[config.mk]
export PLATFORM = ihp-sg13g2
export DESIGN_NAME = rlc_stim_seq
export DESIGN_NICKNAME = d
export VERILOG_FILES = /design/src/rtl/rlc_stim_seq.sv
export SDC_FILE = /design/constraint.sdc
export NUM_CORES = 1
export LEC_CHECK = 0
export ABC_AREA = 0
export BUFFER_PORTS_ARGS = -buffer_cell sg13g2_buf_4
export CORE_ASPECT_RATIO = 0.9
export CORE_UTILIZATION = 30
export CTS_CLUSTER_SIZE = 4
export DETAILED_ROUTE_END_ITERATION = 10
export PLACE_DENSITY = 0.46
export SYNTH_ARGS = -nofsm -noshare
export SYNTH_HDL_FRONTEND = slang
export SYNTH_SLANG_ARGS = --single-unit
[constraint.sdc]
create_clock -name clk -period 17.4 [get_ports clk]
set_input_delay 0.87 -clock clk [delete_from_list [all_inputs] [get_ports clk]]
set_output_delay 0.87 -clock clk [all_outputs]
set_load 0.005 [all_outputs]
[src/rtl/rlc_stim_seq.sv]
// rlc_stim_seq
// Programmable source-voltage sequencer for the RLC integrator stage.
// A table of N_SEG (level, duration) segments is played out one signed
// fixed-point level per accepted integrator step (valid/ready). The level
// of the previously accepted step is also presented for the RK4 stages.
//
// Ports
//   clk, rst          clock, asynchronous active-high reset
//   cfg_we/addr/level/dur  table write port (ignored while busy)
//   start             begin sequence at entry 0 (IDLE only)
//   abort             stop sequence, return to IDLE, no done pulse
//   step_ready        integrator accepts a step this cycle
//   u_valid, u_out    current source level and its valid flag
//   u_prev_out        level of the previous accepted step
//   seg_idx           active segment
//   step_cnt          accepted steps since start (wraps)
//   busy              sequence running
//   done              one-cycle pulse at sequence end
//
// Build option
//   RLC_STIM_LOOP_EN  when defined, the end of the table wraps back to
//                     entry 0 (done pulses on each wrap) instead of
//                     finishing; only abort or reset leave RUN.
module rlc_stim_seq #(
  parameter int W     = 18,
  parameter int N_SEG = 8,
  parameter int DUR_W = 24
) (
  input  logic                     clk,
  input  logic                     rst,
  input  logic                     cfg_we,
  input  logic [$clog2(N_SEG)-1:0] cfg_addr,
  input  logic signed [W-1:0]      cfg_level,
  input  logic [DUR_W-1:0]         cfg_dur,
  input  logic                     start,
  input  logic                     abort,
  input  logic                     step_ready,
  output logic                     u_valid,
  output logic signed [W-1:0]      u_out,
  output logic signed [W-1:0]      u_prev_out,
  output logic [$clog2(N_SEG)-1:0] seg_idx,
  output logic [31:0]              step_cnt,
  output logic                     busy,
  output logic                     done
);

  localparam int AW = $clog2(N_SEG);
  localparam logic [AW-1:0] IDX0 = {AW{1'b0}};

  typedef enum logic [1:0] {
    ST_IDLE = 2'd0,
    ST_RUN  = 2'd1,
    ST_DONE = 2'd2
  } state_t;

  logic signed [W-1:0] r_level [N_SEG];
  logic [DUR_W-1:0]    r_dur   [N_SEG];

  state_t              r_state;
  logic [DUR_W-1:0]    r_cnt;
  logic                r_u_valid;
  logic signed [W-1:0] r_u_out;
  logic signed [W-1:0] r_u_prev;
  logic [AW-1:0]       r_seg_idx;
  logic [31:0]         r_step_cnt;
  logic                r_busy;
  logic                r_done;

  logic                w_hs;
  logic [AW:0]         w_next_full;
  logic [AW-1:0]       w_next_idx;
  logic                w_seq_end;

  // u_valid is only ever set in RUN, so it doubles as the RUN qualifier.
  assign w_hs        = r_u_valid & step_ready;
  // One extra bit so that running off the last entry is seen as a carry.
  assign w_next_full = {1'b0, r_seg_idx} + {{AW{1'b0}}, 1'b1};
  assign w_next_idx  = w_next_full[AW-1:0];
  assign w_seq_end   = w_next_full[AW] | (r_dur[w_next_idx] == {DUR_W{1'b0}});

  // Segment table: cleared by reset, writable only while not running.
  always_ff @(posedge clk or posedge rst) begin
    if (rst) begin
      for (int k = 0; k < N_SEG; k++) begin
        r_level[k] <= {W{1'b0}};
        r_dur[k]   <= {DUR_W{1'b0}};
      end
    end else if (cfg_we && !r_busy) begin
      r_level[cfg_addr] <= cfg_level;
      r_dur[cfg_addr]   <= cfg_dur;
    end
  end

  // Sequencer FSM with all outputs registered.
  always_ff @(posedge clk or posedge rst) begin
    if (rst) begin
      r_state    <= ST_IDLE;
      r_cnt      <= {DUR_W{1'b0}};
      r_u_valid  <= 1'b0;
      r_u_out    <= {W{1'b0}};
      r_u_prev   <= {W{1'b0}};
      r_seg_idx  <= {AW{1'b0}};
      r_step_cnt <= 32'd0;
      r_busy     <= 1'b0;
      r_done     <= 1'b0;
    end else begin
      r_done <= 1'b0;
      case (r_state)
        ST_IDLE: begin
          if (start) begin
            // Reads the table before any same-cycle write lands.
            if (r_dur[IDX0] == {DUR_W{1'b0}}) begin
              r_state <= ST_DONE;
              r_done  <= 1'b1;
            end else begin
              r_state    <= ST_RUN;
              r_busy     <= 1'b1;
              r_u_valid  <= 1'b1;
              r_seg_idx  <= IDX0;
              r_cnt      <= r_dur[IDX0];
              r_u_out    <= r_level[IDX0];
              r_u_prev   <= {W{1'b0}};
              r_step_cnt <= 32'd0;
            end
          end
        end
        ST_RUN: begin
          if (abort) begin
            // Abort wins over a simultaneous handshake.
            r_state   <= ST_IDLE;
            r_busy    <= 1'b0;
            r_u_valid <= 1'b0;
            r_u_out   <= {W{1'b0}};
          end else if (w_hs) begin
            r_u_prev   <= r_u_out;
            r_step_cnt <= r_step_cnt + 32'd1;
            if (r_cnt != {{(DUR_W-1){1'b0}}, 1'b1}) begin
              r_cnt <= r_cnt - {{(DUR_W-1){1'b0}}, 1'b1};
            end else if (w_seq_end) begin
`ifdef RLC_STIM_LOOP_EN
              r_seg_idx <= IDX0;
              r_cnt     <= r_dur[IDX0];
              r_u_out   <= r_level[IDX0];
              r_done    <= 1'b1;
`else
              r_state   <= ST_DONE;
              r_busy    <= 1'b0;
              r_u_valid <= 1'b0;
              r_done    <= 1'b1;
`endif
            end else begin
              r_seg_idx <= w_next_idx;
              r_cnt     <= r_dur[w_next_idx];
              r_u_out   <= r_level[w_next_idx];
            end
          end
        end
        ST_DONE: begin
          // Both the normal exit and abort land in IDLE; u_prev is kept.
          r_state   <= ST_IDLE;
          r_busy    <= 1'b0;
          r_u_valid <= 1'b0;
          r_u_out   <= {W{1'b0}};
        end
        default: begin
          r_state   <= ST_IDLE;
          r_busy    <= 1'b0;
          r_u_valid <= 1'b0;
          r_u_out   <= {W{1'b0}};
        end
      endcase
    end
  end

  assign u_valid    = r_u_valid;
  assign u_out      = r_u_out;
  assign u_prev_out = r_u_prev;
  assign seg_idx    = r_seg_idx;
  assign step_cnt   = r_step_cnt;
  assign busy       = r_busy;
  assign done       = r_done;

endmodule

==> impl_metrics.tcl, run 1 <==
set metrics [dict create \
    fmax_ghz 0.248 \
    hold_buffers 0 \
    ys_seq_area_share_pct 56.4 \
    antenna_left 0 \
    holdWs_ns 0.302 \
    vias 13100 \
    post_dp_cell_area_mm2 0.0394 \
    wl_metal4_um 518 \
    cts.clk_slew.worst_paths_ns 0.02 \
    avgSynthCellArea_um2 23.7 \
    fin_skew_ns 0.0117 \
    hpwlAfterDp_um 61000 \
    end_kind "register" \
    fillCellCount 7363 \
    antennaDiodeCount 0 \
    grt_usage_pct 7.00 \
    clk_path_buf_depth 3 \
    viasPerCell 7.00 \
    finalWeightedCongestion 0.486 \
    relSlewSlack_pct 62.1 \
    cp_max_fo 8 \
    tap_cells 0 \
    metal2Wirelength_um 38400 \
    syn_nets 1645 \
    p_leak_nw 5330 \
    area.growth.synth_to_final_pct 19.9 \
    post-route-util_pct 36.4 \
    synth_area_mm2 0.0378 \
    drive_gt1_share_pct 14.3 \
    drv_cap 0 \
    die_area_mm2 0.152 \
    final_cells 1866 \
    synth-seq-cells 435 \
    worst_pin_slew_ns 0.950 \
    drv_fanout 1 \
    cts_resized 0 \
    worstSetupPathType "register to register" \
    root_buffer "buf_16" \
    fin_nets 1915 \
    power_mw 4.29 \
    fin_tns_setup_ns 0 \
    row_count 88 \
    grt-ovfl-total 0 \
    drv_slew 0 \
    syn_inst 1594 \
    cts_sinks 435 \
    dieHeight_um 372 \
    irDropWorstVdd_uv 904 \
    final_hold_viol_count 0 \
    clk_latency_ns 0.35 \
    wl_per_cell_um 43.6 \
    dp.cells 1736 \
    grt_max_degree 17 \
    yosys-top-cells-area "dfrbpq_1, mux2_1, mux4_1" \
    yosys.area.top_type_share_pct 56.4 \
    dr.first_iter.drc_count 409 \
    routed_wl_um 81400 \
    yosysWarnings 1 \
    rsz0062_at_grt "no" \
    grt_pass1_vias 14900 \
    dr_wl_metal3_um 42500 \
    power_density_mw_per_mm2 94.8 \
    outcome "finished with violations" \
    setup_viol 0 \
    antenna_found_initial 0 \
    numCtsBuffers 126 \
    period_share_pct 23.2 \
    yosys.cell_types.count 33 \
    hp-class "register to register" \
    start_util_pct 30.4 \
    finalCriticalPeriod_ns 4.04 \
    fin_area_mm2 0.0453 \
    cts_tree "built" \
    dr.pass1.iters 4 \
    cp_data_arrival_time_ns 4.26 \
    startpoint_type "register" \
    finalWorstSetupSlack_ns 13.36 \
    violations "max-fanout violations" \
    pre_cts_ws_ns 13.24 \
    cp.required_ns 17.63 \
    cts_htree_levels 4 \
    place.port_buffers 124 \
    drc 0 \
    grt_first_pass_wirelength_um 120000 \
    ios 125 \
    synth_top_flop_cell "dfrbpq_1" \
    synth_top_cell_by_area "dfrbpq_1" \
    core_mm2 0.124 \
    die_w_um 409 \
    cts_setup_buffers 0 \
]
-- sequential cells by signal, summed over array words and instances (netlist names) --
register and count:
busy 1, done 1, r_cnt 24, r_dur 192, r_level 144, r_state 2
seg_idx 3, step_cnt 32, u_out 18, u_prev_out 18
-- synthesized netlist by cell type, drive strengths merged (3+ instances only) --
master	number
a21oi	77
a221oi	4
a22oi	33
and2	5
and4	4
buf	178
dfrbpq	435
inv	49
mux2	380
mux4	84
nand2	53
nand2b	10
nand3	39
nand3b	3
nand4	15
nor2	63
nor2b	20
nor3	12
nor4	25
o21ai	63
or2	9
xnor2	11
xor2	16
-- worst paths after layout --
path                       cells after the start  slack (ns)       start           to
max in group asynchronous                      9       14.67         rst    r_dur[24]
min                                            2        0.30   r_cnt[23]    r_cnt[23]
min in group asynchronous                      2        0.87         rst  r_level[19]
max reg2reg                                   14       13.36  seg_idx[0]     u_out[4]
max                                           14       13.36  seg_idx[0]     u_out[4]
min reg2reg                                    2        0.30   r_cnt[23]    r_cnt[23]
-- layer usage --
metal / share of wire, % / vias up / track usage [%]
Metal3: 52 / 82 / 13.4
Metal5: 0 / - / 0
Metal1: - / 6723 / -
Metal2: 47 / 6261 / 14.6
Metal4: 0.64 / 0 / 0.0604
-- cell type report --
| class | count | area (µm²) | share of cell area [%] |
|---|---|---|---|
| Clock buffer | 129 | 5850 | 12.9 |
| Clock inverter | 1 | 5.44 | 0.0120 |
| Inverter | 49 | 267 | 0.589 |
| Multi-Input combinational cell | 932 | 14600 | 32.3 |
| Sequential cell | 435 | 21300 | 47.1 |
| Timing Repair Buffer | 320 | 3220 | 7.12 |
-- cells by family (layout without fill, tap and decap cells) --
| kind of cell | count (synthesis) | in the layout | synth area share, % |
|---|---|---|---|
| multiplexers | 464 | 464 | 26.7 |
| flip-flops | 435 | 435 | 56.4 |
| AND/OR/NAND/NOR | 262 | 262 | 6.40 |
| AO/OA/AOI/OAI | 179 | 179 | 4.53 |
| buffers and inverters | 227 | 499 | 4.87 |
| XOR/XNOR | 27 | 27 | 1.04 |
-- power by group --
group / internal (mW) / switching (mW)
sequential: 1.96 / 0.203
clock: 1.07 / 0.401
combinational: 0.388 / 0.263
total: 3.42 / 0.867
-- cell usage in the layout (no fill, tap or decap), types with 33 or more instances in the layout --
cell type | Yosys | routed
nand3_1 | 39 | 39
a21oi_1 | 77 | 77
inv_1 | 49 | 50
buf_1 | 147 | 196
nand2_1 | 53 | 53
mux4_1 | 84 | 84
buf_4 | 4 | 124
mux2_1 | 380 | 380
nor2_1 | 62 | 62
o21ai_1 | 63 | 63
a22oi_1 | 33 | 33
buf_16 | 4 | 129
dfrbpq_1 | 435 | 435
-- critical path, stage by stage (launching register included) --
cell and delay [ns]:
dfrbpq_1 0.23, buf_1 0.32, buf_1 0.34, buf_1 0.34, buf_1 0.36, mux4_1 0.24
nor4_2 0.23, nand4_1 0.20, or2_1 0.14, o21ai_1 0.15, nor2_2 0.13, o21ai_1 0.38
buf_1 0.34, buf_1 0.28, mux2_1 0.21
Note: power is estimated with default switching activity, not from simulation.
==> inputs of run 2 (changes only) <==
- clock period: 17.4 -> 3.76 ns (I/O delays scaled with it)
==> run 2 against run 1 <==
  * Cell area is 0.73% higher
  * Non-clock buffer count is 23 higher
  * Via count is 1.6% higher
  * Clock skew is 0.00061 ns lower
  * Flip-flop and latch count stayed put
  * Power grew to 4.6 times the previous value
  * Sequential share of layout area is 0.34 points lower
  * Die area stayed put
  * The run still ends with max-fanout violations unresolved
  * Global-route usage is 0.071 points higher
  * Fmax is 33% higher
==> impl_metrics.tcl, run 2 (synthesized netlist as in run 1, its figures left out) <==
set metrics [dict create \
    wl_metal4_um 561 \
    grt_max_degree 17 \
    drv_fanout 1 \
    p_leak_nw 5310 \
    drv_slew 0 \
    fin_tns_setup_ns 0 \
    irDropWorstVdd_uv 11100 \
    cp_data_arrival_time_ns 3.25 \
    metal2Wirelength_um 39200 \
    viasPerCell 7.03 \
    cp.required_ns 3.98 \
    dieHeight_um 372 \
    cts_sinks 435 \
    cts_htree_levels 4 \
    drive_gt1_share_pct 15.0 \
    cp_max_fo 8 \
    root_buffer "buf_16" \
    cts_tree "built" \
    path_cells "buf_1 -> buf_1 -> mux4_1 -> nor4_2 -> nand4_1 -> or2_1 -> o21ai_1 -> nor2_2 -> o21ai_1 -> buf_1 -> mux2_1" \
    hold_depth 3 \
    worstSetupPathType "register to register" \
    clk_path_buf_depth 3 \
    power_frac_seq_pct 50.5 \
    numCtsBuffers 126 \
    swShare_pct 20.2 \
    wl_per_cell_um 43.5 \
    startpoint_type "register" \
    ios 125 \
    die_w_um 409 \
    fin_skew_ns 0.0111 \
    timing.rr.end "u_out[5]" \
    dr.pass1.iters 4 \
    worst_pin_slew_ns 1.14 \
    min_to "r_dur[168]" \
    r2r-start "seg_idx[0]" \
    cp_slowest_cell "buf_1" \
    final_cell_mix "dfrbpq_1, mux2_1, buf_1" \
    vias 13300 \
    dr.first_iter.drc_count 614 \
    tap_cells 0 \
    final_cells 1889 \
    end_kind "register" \
    drc 0 \
    violations "max-fanout violations" \
    largest_reg_flops 192 \
    fin_nets 1938 \
    routed_wl_um 82200 \
    setup_viol 0 \
    finalWeightedCongestion 0.483 \
    row_count 88 \
    path_common_cell "buf_1" \
    core_mm2 0.124 \
    dp.cells 1746 \
    drv_cap 0 \
    p_switching_mw 4.01 \
    final_hold_viol_count 0 \
    intPower_mw 15.8 \
    die_area_mm2 0.152 \
    grt_first_pass_wirelength_um 121000 \
    antenna_found_initial 0 \
    grt_usage_pct 7.07 \
    start_util_pct 30.4 \
    antenna_left 0 \
    antennaDiodeCount 0 \
    finalCriticalPeriod_ns 3.03 \
    power_density_mw_per_mm2 435 \
    relSlewSlack_pct 54.4 \
    hp-class "primary input to register" \
    period_share_pct 80.5 \
    fmax_ghz 0.330 \
    dr_wl_metal3_um 42400 \
    clk_latency_ns 0.35 \
    rsz0062_at_grt "no" \
    outcome "finished with violations" \
    final_common_cell "dfrbpq_1" \
    r2r_setup_slack_ns 0.73 \
    worstRegToRegCells 11 \
    place.port_buffers 124 \
    cts_resized 0 \
    hpwlAfterDp_um 61300 \
    cts.clk_slew.worst_paths_ns 0.02 \
    pwr-share-clk_pct 34.4 \
    area.growth.synth_to_final_pct 20.7 \
    slowest_delay_ns 0.38 \
    combPwrFrac_pct 15.1 \
    grt_pass1_vias 14900 \
    grt-ovfl-total 0 \
    min_from "cfg_dur[0]" \
    largest_register "r_dur" \
]
## run 2: worst max-delay path by stage
stage | from | to | slack (ns) | cells past startpoint
after floorplan | rst | busy | 1.49 | 1
after detailed placement | seg_idx[0] | u_out[5] | 0.67 | 11
after CTS | seg_idx[0] | u_out[4] | 0.67 | 11
final | seg_idx[0] | u_out[5] | 0.73 | 11
after global placement | seg_idx[0] | u_out[9] | 0.73 | 11
after global routing | seg_idx[0] | u_out[8] | 0.48 | 11
## run 2: metrics by stage
step	cell area (µm²)	util (%)	hold WS (ns)	setup slack [ns]	total power, mW
6_report	45600	36.7	0.0594	0.733	19.9
5_1_grt	45600	36.7	0.000489	0.477	20.6
4_1_cts	45400	36.6	0.00103	0.673	20.0
3_5_place_dp	39500	31.8	0.294	0.673	13.1
3_3_place_gp	39500	31.8	0.287	0.730	13.1
2_1_floorplan	37800	-	0.270	1.49	12.0
## run 2: what timing repair did
action,in CTS,in global routing
hold endpoints to repair,3,32
setup buffers,0,0
hold buffers,2,11
## run 2: routing by layer
layer | share of wire (%) | track usage, % | vias up
Metal3 | 52 | 13.3 | 96
Metal5 | 0 | 0 | -
Metal1 | - | - | 6761
Metal4 | 0.68 | 0.0631 | 0
Metal2 | 48 | 15.0 | 6424
## run 2: worst max-delay path, delay by kind of cell, from the launching register on
kind                   cells  cell delay (ns)
AOI/OAI and AO/OA          2             0.44
buffers and inverters      3             0.94
DFF                        1             0.28
muxes                      2             0.59
and+or+nand+nor            4             0.65
## run 2: final cells by class
cell class	instances	area [µm²]
fill	7385	78600
sequential	435	21300
multi-input combinational	932	14600
clock buffer	129	5850
timing repair buffer	343	3550
inverter	49	272
clock inverter	1	5.44
## run 2: power groups by stage
stage / Sequential, mW / Combinational (mW) / Clock (mW)
after floorplan: 9.62 / 2.36 / 0
after global placement: 10.1 / 2.97 / 0
after detailed placement: 10.1 / 3.01 / 0
after CTS: 10.1 / 3.03 / 6.87
after global routing: 10.2 / 3.30 / 7.07
final: 10.0 / 3.00 / 6.83
==> inputs of run 3 (changes only) <==
- PLACE_DENSITY: 0.46 -> 0.48
- clock period: 3.76 -> 2.7 ns (I/O delays scaled with it)
==> run 3 against run 2 <==
  * The run still ends with max-fanout violations unresolved
  * Clock skew decreased by 0.0023 ns
  * Non-clock buffer count increased by 45
  * Clock-buffer cell count unchanged
  * Clock power increased by 39%
  * Fmax increased by 24%
  * Sequential power increased by 40%
  * Combinational power increased by 43%
  * Cell area increased by 1.8%
  * Register-to-register slack got worse by 0.48 ns
  * Via count increased by 2.2%
  * Die area unchanged
  * Critical endpoint is now u_out[10]
  * Largest cell class unchanged
  * Highest routed layer is now Metal5
==> impl_metrics.tcl, run 3 (synthesized netlist as in run 1, its figures left out) <==
set metrics [dict create \
    outcome "finished with violations" \
    violations "max-fanout violations" \
    core_mm2 0.124 \
    fin_skew_ns 0.00883 \
    tap_cells 0 \
    cp_slowest_cell "mux4_1" \
    drv_cap 0 \
    period_share_pct 90.7 \
    cts_resized 0 \
    grt_usage_pct 7.18 \
    r2r-start "seg_idx[0]" \
    power_density_mw_per_mm2 599 \
    worst-path-buf-inv 4 \
    fillCellCount 7389 \
    multi_input_area_mm2 0.0146 \
    ios 125 \
    end_kind "register" \
    antennaDiodeCount 0 \
    fin_nets 1983 \
    numCtsBuffers 126 \
    cts.clk_slew.worst_paths_ns 0.02 \
    dr.pass1.iters 4 \
    hpwlAfterDp_um 62700 \
    viasPerCell 7.01 \
    seq_area_mm2 0.0213 \
    wl_per_cell_um 43.3 \
    drive_gt1_share_pct 16.5 \
    largest_reg_flops 192 \
    routed_wl_um 83800 \
    hold_buffers 44 \
    worst_pin_slew_ns 0.614 \
    metal2Wirelength_um 41000 \
    cts_htree_levels 4 \
    p_leak_nw 5270 \
    hp-class "primary input to register" \
    relSlewSlack_pct 75.5 \
    grt_first_pass_wirelength_um 123000 \
    final_cells 1934 \
    root_buffer "buf_16" \
    antenna_left 0 \
    cts_tree "built" \
    final_hold_viol_count 0 \
    worstRegToRegCells 12 \
    clk_latency_ns 0.35 \
    min_to "r_state[0]" \
    post-route-util_pct 37.4 \
    fin_tns_setup_ns 0 \
    finalCriticalPeriod_ns 2.45 \
    cp.required_ns 2.92 \
    r2r_setup_slack_ns 0.25 \
    fmax_ghz 0.408 \
    wl_metal4_um 796 \
    grt-ovfl-total 0 \
    grt_max_degree 17 \
    slowest_delay_ns 0.29 \
    min_from "abort" \
    cts_sinks 435 \
    dp.cells 1760 \
    start_util_pct 30.4 \
    area.growth.synth_to_final_pct 22.9 \
    final_cell_mix "dfrbpq_1, mux2_1, buf_1" \
    dieHeight_um 372 \
    drv_fanout 1 \
    timing.rr.end "u_out[10]" \
    finalWeightedCongestion 0.470 \
    die_area_mm2 0.152 \
    place.port_buffers 124 \
    path_cells "buf_2 -> buf_4 -> mux4_1 -> nor4_2 -> nand4_1 -> or2_1 -> o21ai_1 -> nor2_2 -> o21ai_1 -> buf_8 -> buf_2 -> mux2_1" \
    grt_pass1_vias 15100 \
    worstSetupPathType "register to register" \
    drv_slew 0 \
    antenna_found_initial 0 \
    row_count 88 \
    dr_wl_metal3_um 42000 \
    setup_viol 0 \
    final_common_cell "dfrbpq_1" \
    cp_max_fo 8 \
    clk_path_buf_depth 3 \
    irDropWorstVdd_uv 10400 \
    startpoint_type "register" \
    rsz0062_at_grt "no" \
    crit_family "simple AND/OR/NAND/NOR gates" \
    die_w_um 409 \
    cts_setup_buffers 0 \
    drc 0 \
    vias 13600 \
    hold_depth 4 \
    dr.first_iter.drc_count 536 \
    cp_data_arrival_time_ns 2.67 \
    largest_register "r_dur" \
]
run 3: changes by cell type in the layout (fill, tap and decap cells not counted), sizes merged:
cell / change
dlygate4sd3: +31
buf: +14
run 3: worst max-delay path by stage:
stage / startpoint / endpoint / slack, ns / cells past startpoint
finish: seg_idx[0] / u_out[10] / 0.25 / 12
global route: seg_idx[0] / u_out[6] / 0.08 / 12
CTS: seg_idx[0] / u_out[17] / 0.24 / 12
detailed placement: seg_idx[0] / u_out[2] / 0.23 / 12
global placement: seg_idx[0] / u_out[3] / 0.27 / 13
floorplan: rst / busy / 0.48 / 1
run 3: layout make-up:
| type | instances | area share (%) |
|---|---|---|
| flip-flops and latches | 435 | 45.9 |
| multi-input cells | 932 | 31.5 |
| clock buffers | 129 | 12.6 |
| repair buffers | 388 | 9.41 |
| inverters | 49 | 0.586 |
| clock inverters | 1 | 0.0117 |
run 3: layer usage:
metal / up-vias / share of wire, % / GRT usage, %
Metal1: 6845 / - / -
Metal4: 2 / 0.95 / 0.0165
Metal5: - / 0.0084 / 0
Metal2: 6583 / 49 / 15.7
Metal3: 137 / 50 / 13.1
run 3: worst register-to-register path: stages, from the launching register on:
cell	delay, ns
dfrbpq_1	0.20
buf_2	0.17
buf_4	0.20
mux4_1	0.29
nor4_2	0.21
nand4_1	0.23
or2_1	0.16
o21ai_1	0.13
nor2_2	0.11
o21ai_1	0.16
buf_8	0.12
buf_2	0.15
mux2_1	0.19
run 3: power breakdown:
part	switching, mW	internal, mW
Sequential	1.35	12.6
Combinational	1.70	2.58
Clock	2.61	6.90
run 3: through the flow:
| stage | power (mW) | cell area [µm²] | setup slack (ns) | hold slack [ns] |
|---|---|---|---|---|
| finish | 27.8 | 46400 | 0.250 | 0.135 |
| global placement | 18.3 | 39800 | 0.269 | 0.292 |
| floorplan | 16.7 | 37800 | 0.483 | 0.247 |
| global route | 28.8 | 46400 | 0.0848 | 0.0713 |
| detailed placement | 18.3 | 39800 | 0.231 | 0.295 |
| CTS | 27.9 | 46400 | 0.242 | 0.0489 |
